--- src/rtl/mem_stage.sv ---
// Memory-access stage: issues word/byte loads and stores over a req/ack data port,
// stalls upstream while an access is outstanding, and registers results into MEM/WB.
module mem_stage #(
    parameter int AW = 32
) (
    input  logic          clock,
    input  logic          rst_n,
    input  logic          memRead,
    input  logic          memWrite,
    input  logic          word,
    input  logic          memToReg,
    input  logic          regWrite,
    input  logic [31:0]   result,
    input  logic [31:0]   readData2,
    input  logic [4:0]    rd,
    input  logic          exception,
    input  logic [31:0]   faulty_address,
    input  logic [31:0]   pc,
    input  logic          flush,
    output logic          stall_mem,
    output logic          mem_req,
    output logic          mem_we,
    output logic [AW-1:0] mem_addr,
    output logic [3:0]    mem_be,
    output logic [31:0]   mem_wdata,
    input  logic [31:0]   mem_rdata,
    input  logic          mem_ack,
    output logic          wb_regWrite,
    output logic          wb_memToReg,
    output logic [4:0]    wb_rd,
    output logic [31:0]   wb_result,
    output logic [31:0]   wb_loadData,
    output logic [31:0]   wb_pc,
    output logic [31:0]   wb_faulty_address,
    output logic          wb_exception
);

    localparam logic [0:0] IDLE   = 1'b0;
    localparam logic [0:0] ACCESS = 1'b1;

    logic [0:0]  state;
    logic        flush_pending;
    logic        acc_word;
    logic [1:0]  acc_lane;
    logic        misaligned;
    logic        is_access;
    logic [3:0]  be_next;
    logic [31:0] wdata_next;
    logic [31:0] load_fmt;

    logic        n_regWrite;
    logic        n_memToReg;
    logic [4:0]  n_rd;
    logic [31:0] n_result;
    logic [31:0] n_loadData;
    logic [31:0] n_pc;
    logic [31:0] n_faulty_address;
    logic        n_exception;

    // An upstream exception outranks alignment, so misalignment is only reported for clean accesses
    assign misaligned = (memRead | memWrite) & word & (result[1:0] != 2'b00) & ~exception;
    assign is_access  = (memRead | memWrite) & ~exception & ~misaligned;
    assign be_next    = word ? 4'hF : (4'b0001 << result[1:0]);
    assign wdata_next = word ? readData2 : {4{readData2[7:0]}};

    always_comb begin
        if (state == IDLE)
            stall_mem = is_access & ~flush;
        else
            stall_mem = ~mem_ack;
    end

    always_comb begin
        load_fmt = mem_rdata;
        if (!acc_word) begin
            case (acc_lane)
                2'd0:    load_fmt = {24'h0, mem_rdata[7:0]};
                2'd1:    load_fmt = {24'h0, mem_rdata[15:8]};
                2'd2:    load_fmt = {24'h0, mem_rdata[23:16]};
                default: load_fmt = {24'h0, mem_rdata[31:24]};
            endcase
        end
    end

    // Request is held stable until ack; reset abandons it outright
    always_ff @(posedge clock) begin
        if (!rst_n) begin
            state         <= IDLE;
            mem_req       <= 1'b0;
            mem_we        <= 1'b0;
            mem_addr      <= '0;
            mem_be        <= 4'h0;
            mem_wdata     <= 32'h0;
            flush_pending <= 1'b0;
            acc_word      <= 1'b0;
            acc_lane      <= 2'b00;
        end else if (state == IDLE) begin
            flush_pending <= 1'b0;
            if (is_access && !flush) begin
                state     <= ACCESS;
                mem_req   <= 1'b1;
                mem_we    <= memWrite;
                mem_addr  <= {result[AW-1:2], 2'b00};
                mem_be    <= be_next;
                mem_wdata <= wdata_next;
                acc_word  <= word;
                acc_lane  <= result[1:0];
            end
        end else if (mem_ack) begin
            state         <= IDLE;
            mem_req       <= 1'b0;
            flush_pending <= 1'b0;
        end else if (flush) begin
            flush_pending <= 1'b1;
        end
    end

    // Anything not explicitly captured below enters MEM/WB as an all-zero bubble
    always_comb begin
        n_regWrite       = 1'b0;
        n_memToReg       = 1'b0;
        n_rd             = 5'd0;
        n_result         = 32'h0;
        n_loadData       = 32'h0;
        n_pc             = 32'h0;
        n_faulty_address = 32'h0;
        n_exception      = 1'b0;
        if (!stall_mem) begin
            if (state == ACCESS) begin
                if (!(flush || flush_pending)) begin
                    n_regWrite = regWrite;
                    n_memToReg = memToReg;
                    n_rd       = rd;
                    n_result   = result;
                    n_loadData = load_fmt;
                    n_pc       = pc;
                end
            end else if (!flush) begin
                n_regWrite       = regWrite & ~exception & ~misaligned;
                n_memToReg       = memToReg & ~misaligned;
                n_rd             = rd;
                n_result         = result;
                n_pc             = pc;
                n_exception      = exception | misaligned;
                n_faulty_address = exception ? faulty_address :
                                   (misaligned ? result : 32'h0);
            end
        end
    end

    always_ff @(posedge clock) begin
        if (!rst_n) begin
            wb_regWrite       <= 1'b0;
            wb_memToReg       <= 1'b0;
            wb_rd             <= 5'd0;
            wb_result         <= 32'h0;
            wb_loadData       <= 32'h0;
            wb_pc             <= 32'h0;
            wb_faulty_address <= 32'h0;
            wb_exception      <= 1'b0;
        end else begin
            wb_regWrite       <= n_regWrite;
            wb_memToReg       <= n_memToReg;
            wb_rd             <= n_rd;
            wb_result         <= n_result;
            wb_loadData       <= n_loadData;
            wb_pc             <= n_pc;
            wb_faulty_address <= n_faulty_address;
            wb_exception      <= n_exception;
        end
    end

endmodule

--- config.mk ---
export PLATFORM = asap7
export DESIGN_NAME = mem_stage
export DESIGN_NICKNAME = d
export VERILOG_FILES = /design/src/rtl/mem_stage.sv
export SDC_FILE = /design/constraint.sdc
export NUM_CORES = 1
export LEC_CHECK = 0
export ABC_AREA = 1
export BUFFER_PORTS_ARGS = -buffer_cell BUFx2_ASAP7_75t_R
export CAP_MARGIN = 30
export CELL_PAD_IN_SITES_DETAIL_PLACEMENT = 0
export CELL_PAD_IN_SITES_GLOBAL_PLACEMENT = 2
export CORE_MARGIN = 1
export CORE_UTILIZATION = 30
export CORNER = TC
export CTS_CLUSTER_SIZE = 28
export DETAILED_ROUTE_END_ITERATION = 8
export PLACE_DENSITY_LB_ADDON = 0.3
export SLEW_MARGIN = 20
export SYNTH_ARGS = -nofsm -noshare
export SYNTH_HDL_FRONTEND = slang
export SYNTH_SLANG_ARGS = --single-unit
--- constraint.sdc ---
# times in ps, capacitances in fF
create_clock -name clock -period 230 [get_ports clock]
set_input_delay 23 -clock clock [delete_from_list [all_inputs] [get_ports clock]]
set_output_delay 23 -clock clock [all_outputs]
set_load 1 [all_outputs]
[After elaboration in Yosys (flattened, before gate mapping)]
Cells that the tools add are included.
Widths: inputs -> output; s select.
Word-level totals
  flip-flop bits (word level): 209
  logic and storage cells: 78
  bits of input ports: 175
  output and inout port bits: 207
Operators by class
  bitwise gates (word level): 17
  eq/ne operators: 3
  multiplexer cells: 28
  reductions and logical operators: 12
  shifts and indexed selects: 1
Operator list (number)
  $mux 32: 10
  $pmux 8 s3: 1
  $mux 5: 3
  $mux 1: 13
  $and 1x1->1: 9
  $reduce_or 4->1: 2
  $not 1->1: 6
  $mux 4: 1
  $reduce_and 2->1: 2
  $reduce_bool 2->1: 2
  $shl 1x2->4 const A: 1
  $reduce_or 3->1: 1
  $eq 2x1->1 const B: 1
  $eq 2x2->1 const B: 1
  $logic_not 2->1: 1
  $ne 2x2->1 const B: 1
  $or 1x1->1: 2
  $reduce_or 2->1: 1
  $logic_and 1x1->1: 1
  $logic_not 1->1: 1
  $logic_or 1x1->1: 1

[Logic depth before layout (Yosys ltp)]
Gate-level depths: netlist (run 1).
  word-level depth: 9
  depth in mapped cells: 9
  gate-level depth less buffers: 6

[Worst setup path after synthesis (run 1)]
OpenSTA, ideal clock, no wires.
  path kind: reg-to-reg
  from: register state
  to: register wb_pc[26]
  data arrival time: 220.4 ps
  path buffers: 3
  slack: -10.6 ps
  stages on the path, launching flop included: 7
  library setup time: 20.1 ps
  cells stage by stage: DFFHQNx1 > BUFx2 > NOR2x1 > BUFx2 > BUFx2 > OR3x1 > NOR2x2
Between the ends
  word-level cells in the longest chain between the ends: 2
  elaborated cells on any way between the ends: 3
  classes of those cells: 2 x mux; 1 x reduce/logical
Ends and longest elaborated chain
  from (decl): RTL line 41  | logic [0:0] state;
  from (signal assigned): RTL line 88  | state <= IDLE;
  from (signal assigned): RTL line 100  | state <= ACCESS;
  from (signal assigned): RTL line 110  | state <= IDLE;
  $mux 1: RTL line 67  | if (state == IDLE)
  $reduce_or 2->1 (no line)
  to (signal assigned): RTL line 167  | wb_pc <= n_pc;
  to (decl): RTL line 33  | output logic [31:0] wb_pc,
Several ways; a longest one is shown, not always the timed one.
A chain may end at the register's enable or synchronous reset.

[Worst setup path after layout (run 1)]
  from: register state
  to: register mem_wdata[5]
Between the ends
  word-level cells in the longest chain between the ends: 2
Ends and longest elaborated chain
  $not 1->1 (no line)
  $reduce_and 2->1 (no line)
  to (signal assigned): RTL line 105  | mem_wdata <= wdata_next;
  to (decl): RTL line 25  | output logic [31:0] mem_wdata,
Every way passes these cells.

==> metrics.yaml, run 1 <==
yosys:
  synth.lib_cells_used.distinct: 28
  post_synthesis_cell_type_with_the_largest_combined_area: "DFFHQNx1_ASAP7_75t_R"
  avgSynthCellArea_um2: 0.1324
  synth_cells: 1163
  synth.most_common_cell: "INVx1_ASAP7_75t_R"
  netlist_top_cells_count: "INVx1_ASAP7_75t_R, DFFHQNx1_ASAP7_75t_R, AOI21x1_ASAP7_75t_R"
  syn-cell-area_um2: 154.0
  synth-seq-cells: 209
  ys_dominant_reg_cell: "DFFHQNx1_ASAP7_75t_R"
  yosysSeqAreaShare_pct: 39.58
  proportion_of_synthesized_flip_flops_having_asynchronous_set_or_reset_pct: 0
  synth_top_cell_area_share_pct: 39.58
  synthesis_warnings: 1
  top_cells_by_area_in_the_synthesized_netlist: "DFFHQNx1_ASAP7_75t_R, AOI21x1_ASAP7_75t_R, INVx1_ASAP7_75t_R"
clock_tree:
  cts_h_tree_depth: 1
  tritoncts_num_sinks: 209
  tritoncts.num_buffers: 15
  clkLatencyLatePin_ps: 84
  clock_path_buffers: 3
  cts_tree: "done"
  clkTransAtPathRegs_ps: 17
  cts_root_buf: "BUFx8_ASAP7_75t_R"
global_route:
  grt_max_degree: 44
  first_global_vias: 12230
  global_route.overflow_total: 0
  grt_use_total_pct: 8.648
  first_pass_grt_wire_length_mm: 6.655
floorplanning:
  start_util_pct: 30.36
  floorplan_row_count: 83
  pin_count: 382
  floorplan.die.height_um: 24.65
  die_area_um2: 607.8
  core_area_um2: 507.0
  floorplan.die.width_um: 24.65
routing:
  drtAntennaViolNets: 0
  detail_route.drc_violations: 0
  vias: 12350
  detailed_routing_iteration_count_for_the_pre_antenna_repair_pass: 4
  drt_first_iter_violations: 131
  wire_per_inst_um: 2.101
  per_cell_via_count_in_the_routed_design: 5.899
  totalWireLength_mm: 4.397
setup_path:
  worst_ep_arrival_time_ps: 331
  critical_path.startpoint_type: "flip-flop"
  critical_path.endpoint_type: "flip-flop"
  critPathMostFrequentCell: "BUFx3_ASAP7_75t_R"
  criticalPathCategory: "reg2reg"
  critical_path.slowest_cell: "DFFHQNx3_ASAP7_75t_R"
  critical-path-max-stage-delay_ps: 75
  worstPathBufferInverterCount: 3
  worst-r2r-cell-count: 5
  crit_path_cells: "BUFx3 > BUFx3 > BUFx10 > NAND3x1 > AOI21x1"
  rr_endpoint: "mem_wdata[5]"
  cpLargestDelayFamily: "buffers and inverters"
  cp_data_required_time_ps: 305
  origin_of_the_critical_flop_to_flop_path: "state"
  rrSetupSlack_ps: -26
  crit_fanout: 35
flow_run:
  cap_viol_max_count: 0
worst_hold_path:
  hold_path_startpoint: "readData2[7]"
  holdCritPathClass: "in2reg"
  timing.hold.worst_path_depth: 5
  worst_hold_path.endpoint: "mem_wdata[7]"
placement:
  post_dp_cell_area_um2: 187.0
  dp_slack_ps: -27.99
  numPortBuffers: 379
  post-dp-hpwl_mm: 3.323
  dpl.cell_count: 1703
  globalplace.congestion: 0.5572
layout:
  antenna_cells_inserted: 0
  num-nets-final: 2093
  syn2layout_area_growth_pct: 43.20
  drive_gt1_share_pct: 53.92
  stdcell_count: 2093
  stdcell_area_um2: 220.5
power_and_ir_drop:
  power_per_cell_area_mw_per_mm2: 11610
  vdd_ir_drop_max_mv: 4.802
  static-leakage-power_nw: 210.7
timing:
  slew-limit-headroom_pct: 57.58
  final.setup.worst_slack_ps: -26.06
  timing.final.setup_violations: 200
  final.min_clock_period_ps: 256.1
  upper_clock_frequency_limit_mhz: 3905
  hold_viol: 0
  rsz0062_at_grt: "yes"
  worstMarginPinSlew_ps: 135.8
  fin_skew_ps: 6.805
  period_share_pct: 111.3
  maxSlewViolCount: 0
status:
  outcome: "finished with violations"
  failed_checks: "negative setup slack"
## timing repair
item | CTS | global route
hold buffers | 347 | 13
resized for setup | 18 | 1
setup buffers | 3 | 1
endpoints found under the hold margin | 201 | 13
setup endpoints to repair | 116 | 202
pin swaps | 1 | 0
## layout make-up
type,instances,area (um^2)
fillers,2618,286.6
multi-input cells,575,70.93
repair buffers,823,65.00
flip-flops and latches,209,60.97
inverters,292,12.93
well taps,166,4.841
clock buffers,17,4.607
clock inverters,9,1.108
tie cells,2,0.08748
## layout by cell type, fill, tap and decap left out, types with 5 or more instances in the layout
master and count:
BUFx2_ASAP7_75t_R 738, BUFx6f_ASAP7_75t_R 34, AOI22x1_ASAP7_75t_R 10, AND2x2_ASAP7_75t_R 38
AO21x1_ASAP7_75t_R 44, NAND2x2_ASAP7_75t_R 71, BUFx4f_ASAP7_75t_R 5, NAND3x1_ASAP7_75t_R 70
AOI21x1_ASAP7_75t_R 111, BUFx16f_ASAP7_75t_R 12, NAND2x1_ASAP7_75t_R 12, INVx3_ASAP7_75t_R 6
NOR2x1_ASAP7_75t_R 11, AND5x1_ASAP7_75t_R 24, DFFHQNx1_ASAP7_75t_R 208, OR3x1_ASAP7_75t_R 69
BUFx3_ASAP7_75t_R 38, INVx1_ASAP7_75t_R 288, NOR2x2_ASAP7_75t_R 70, BUFx12f_ASAP7_75t_R 9
NOR3x1_ASAP7_75t_R 33
## layer usage
layer	share of wire [%]	wire (um)	GRT usage, %
M2	38	1672	18.77
M3	47	2070	17.29
M4	9.3	407	3.327
M5	5.6	247	2.875
M6	0	0	0
M7	0	0	0
## state kept, by name, summed over array words and instances, names as in the netlist
name               flops
flush_pending          1
wb_exception           1
wb_loadData           32
acc_lane               2
wb_memToReg            1
mem_addr              30
state                  1
mem_we                 1
wb_pc                 32
acc_word               1
mem_wdata             32
wb_result             32
mem_be                 4
wb_faulty_address     32
wb_rd                  5
mem_req                1
wb_regWrite            1
## through the flow
step	power, W	hold slack [ps]	TNS, ps	util (%)
floorplan	0.001458	33.53	0	-
global placement	0.001603	52.97	-2172	36.87
detailed placement	0.001604	53.32	-2619	36.87
CTS	0.002578	-13.01	-2701	43.26
global route	0.002632	1.645	-4597	43.48
finish	0.002559	2.818	-2869	43.48
## logic make-up (layout without fill, tap and decap cells)
| logic type | count (synthesis) | in the layout | synth area share [%] |
|---|---|---|---|
| other cells | 1 | 2 | 0.02841 |
| simple gates | 401 | 401 | 33.44 |
| buf+inv | 378 | 1141 | 14.36 |
| compound gates | 174 | 174 | 12.59 |
| flops | 209 | 209 | 39.58 |
## worst register-to-register path, delay by kind of cell, from the launching register on
kind,cells,stage delay [ps]
compound gates,1,15
simple gates,1,66
flops,1,75
buf+inv,3,90
## how the worst max path moves through the flow
stage	startpoint	endpoint	slack, ps	cells past startpoint
after floorplan	exception	acc_lane[1]	2	9
after global placement	result[0]	wb_pc[9]	-25	8
after detailed placement	result[0]	wb_pc[15]	-28	8
after CTS	state	stall_mem	-29	4
after global routing	state	stall_mem	-36	4
final	state	mem_wdata[5]	-26	5
## power breakdown
group	leakage, nW	switching, W	total (W)	internal (W)
combinational	156	0.000276	0.000546	0.000270
sequential	46.4	0.0000105	0.00113	0.00112
clock	8.23	0.000438	0.000880	0.000442
total	211	0.000724	0.00256	0.00183
No activity file was read; power rests on OpenSTA's default activity.
==> inputs of run 2 (changes only) <==
Settings changed: CTS_BUF_LIST set to BUFx8_ASAP7_75t_R BUFx16f_ASAP7_75t_R.
==> metrics.yaml, run 2 (synthesized netlist as in run 1, its figures left out) <==
power_and_ir_drop:
  vdd_ir_drop_max_mv: 4.766  # -0.75%
  proportion_of_power_drawn_by_flip_flops_and_latches_pct: 44.1  # -0.2 points
  p_int_w: 0.001848  # +0.71%
  power_per_cell_area_mw_per_mm2: 11650  # +0.39%
  combinational_power_share_pct: 21.2  # about the same
  static-leakage-power_nw: 211.0  # +0.13%
  p_sw_share_pct: 28.13  # -0.17 points
  share_clk_of_total_power_pct: 34.7  # +0.3 points
  net-switching-power_w: 0.0007233  # -0.12%
timing:
  period_share_pct: 111.7  # +0.34 points
  slew-limit-headroom_pct: 57.81  # +0.23 points
  setup_total_negative_slack_ps: -2869  # +0.9900 ps
  final.setup.worst_slack_ps: -26.83  # -0.7739 ps
  fin_skew_ps: 6.802  # -0.003300 ps
  worstMarginPinSlew_ps: 135.0  # -0.7392 ps
  maxSlewViolCount: 0  # unchanged
  rsz0062_at_grt: "yes"
  final.min_clock_period_ps: 256.8  # +0.7739 ps
  hold_viol: 0  # unchanged
  upper_clock_frequency_limit_mhz: 3894  # -0.30%
  timing.final.setup_violations: 200  # unchanged
routing:
  wire_per_inst_um: 2.100  # about the same
  detail_route.drc_violations: 0  # unchanged
  detailed_routing_iteration_count_for_the_pre_antenna_repair_pass: 4  # unchanged
  drt_first_iter_violations: 141  # +7.6%
  drtAntennaViolNets: 0  # unchanged
  vias: 12350  # -0.0081%
  m3RoutedLength_mm: 2.071  # about the same
  totalWireLength_mm: 4.398  # about the same
  wl_m4_um: 404  # -0.74%
  m2_routed_wirelength_after_detailed_routing_mm: 1.679  # +0.42%
  per_cell_via_count_in_the_routed_design: 5.896  # about the same
setup_path:
  critical_path.endpoint_type: "flip-flop"
  timing.critical_path.from: "state"
  cp_data_required_time_ps: 305  # about the same
  crit_fanout: 35  # unchanged
  critical_path.slowest_cell: "DFFHQNx3_ASAP7_75t_R"
  worst_ep_arrival_time_ps: 332  # about the same
  critical_path.startpoint_type: "flip-flop"
  origin_of_the_critical_flop_to_flop_path: "state"
  critical-path-max-stage-delay_ps: 75  # about the same
  critPathMostFrequentCell: "BUFx3_ASAP7_75t_R"
  crit_path_cells: "BUFx3 > BUFx3 > BUFx10 > NAND3x1 > AOI21x1"
  criticalPathCategory: "reg2reg"
clock_tree:
  clock_path_buffers: 3  # unchanged
  cts_root_buf: "BUFx8_ASAP7_75t_R"
  cts_h_tree_depth: 1  # unchanged
  clkLatencyLatePin_ps: 84  # about the same
  cts_tree: "done"
  clkTransAtPathRegs_ps: 18  # about the same
  tritoncts.num_buffers: 15  # unchanged
  tritoncts_num_sinks: 209  # unchanged
flow_run:
  cap_viol_max_count: 0  # unchanged
layout:
  layout.cells.most_common: "BUFx2_ASAP7_75t_R"
  antenna_cells_inserted: 0  # unchanged
  final_cell_mix: "BUFx2_ASAP7_75t_R, INVx1_ASAP7_75t_R, DFFHQNx1_ASAP7_75t_R"
  num-nets-final: 2094  # +0.048%
  multiInputGateArea_um2: 70.93  # unchanged
  fill_cells: 2615  # -0.11%
  drive_gt1_share_pct: 53.94  # about the same
  syn2layout_area_growth_pct: 43.32  # about the same
  final_core_utilization_pct: 43.52  # about the same
  register_area_um2: 60.97  # unchanged
floorplanning:
  core_area_um2: 507.0  # unchanged
  floorplan_row_count: 83  # unchanged
  start_util_pct: 30.36  # unchanged
  pin_count: 382  # unchanged
  floorplan.die.height_um: 24.65  # unchanged
  floorplan.die.width_um: 24.65  # unchanged
  die_area_um2: 607.8  # unchanged
global_route:
  first_pass_grt_wire_length_mm: 6.655  # unchanged
  grt_use_total_pct: 8.648  # unchanged
  global_route.overflow_total: 0  # unchanged
  grt_max_degree: 44  # unchanged
  first_global_vias: 12220  # -0.0082%
worst_hold_path:
  hold_path_startpoint: "readData2[7]"
  holdCritPathClass: "in2reg"
status:
  outcome: "finished with violations"
  failed_checks: "negative setup slack"
placement:
  numPortBuffers: 379  # unchanged
  post-dp-hpwl_mm: 3.323  # unchanged
  globalplace.congestion: 0.5572  # unchanged
==> run 2: layout make-up <==
| type | count | area share (%) |
|---|---|---|
| multi-input combinational | 575 | 32.14 |
| timing repair buffer | 824 | 29.49 |
| inverter | 292 | 5.861 |
| clock buffer | 17 | 2.141 |
| tap | 166 | 2.194 |
| tie | 2 | 0.03964 |
| clock inverter | 9 | 0.5021 |
| sequential | 209 | 27.63 |
==> run 2: path summary, 6_finish.rpt <==
kind                  endpoint  slack [ps]  depth (start not counted)
hold / removal    mem_wdata[7]           3                          5
setup reg to reg  mem_wdata[5]         -27                          5
hold reg to reg        mem_req          53                          1
setup / recovery  mem_wdata[5]         -27                          5
==> run 2: worst max-delay path, delay by kind of cell (launching register included) <==
kind / cells / cell delay (ps)
AO/OA/AOI/OAI: 1 / 15
buffers and inverters: 3 / 89
flip-flops: 1 / 75
AND/OR/NAND/NOR: 1 / 42
==> run 2: metrics by stage <==
stage	setup slack (ps)	area [um^2]	hold slack, ps	instances	total power, W
floorplan	1.906	154.1	33.53	1164	0.001458
global placement	-24.55	187.0	52.97	1703	0.001603
detailed placement	-27.99	187.0	53.32	1703	0.001604
CTS	-28.89	219.4	-13.01	2079	0.002590
global route	-35.51	220.7	1.452	2094	0.002645
finish	-26.83	220.7	2.678	2094	0.002572
==> run 2: power groups by stage <==
stage	Combinational [W]	Clock, W	Sequential [W]
2_1_floorplan	0.000289	0	0.00117
3_3_place_gp	0.000433	0	0.00117
3_5_place_dp	0.000434	0	0.00117
4_1_cts	0.000546	0.000908	0.00114
5_1_grt	0.000574	0.000938	0.00113
6_report	0.000546	0.000892	0.00113
==> run 2: metal layers <==
layer,GRT usage (%),share of wire [%],up-vias
M7,0,0,-
M6,0,0,0
M5,2.862,5.5,0
M4,3.327,9.2,262
M3,17.29,47,637
M2,18.78,38,6385
M1,-,-,5062
==> run 2: what timing repair did <==
item,CTS,global route
hold buffers,347,14
setup buffers,3,1
pin swaps,1,0
cloned,0,0
endpoints found under the setup margin,116,202
resized for setup,18,1
hold endpoints to repair,201,14
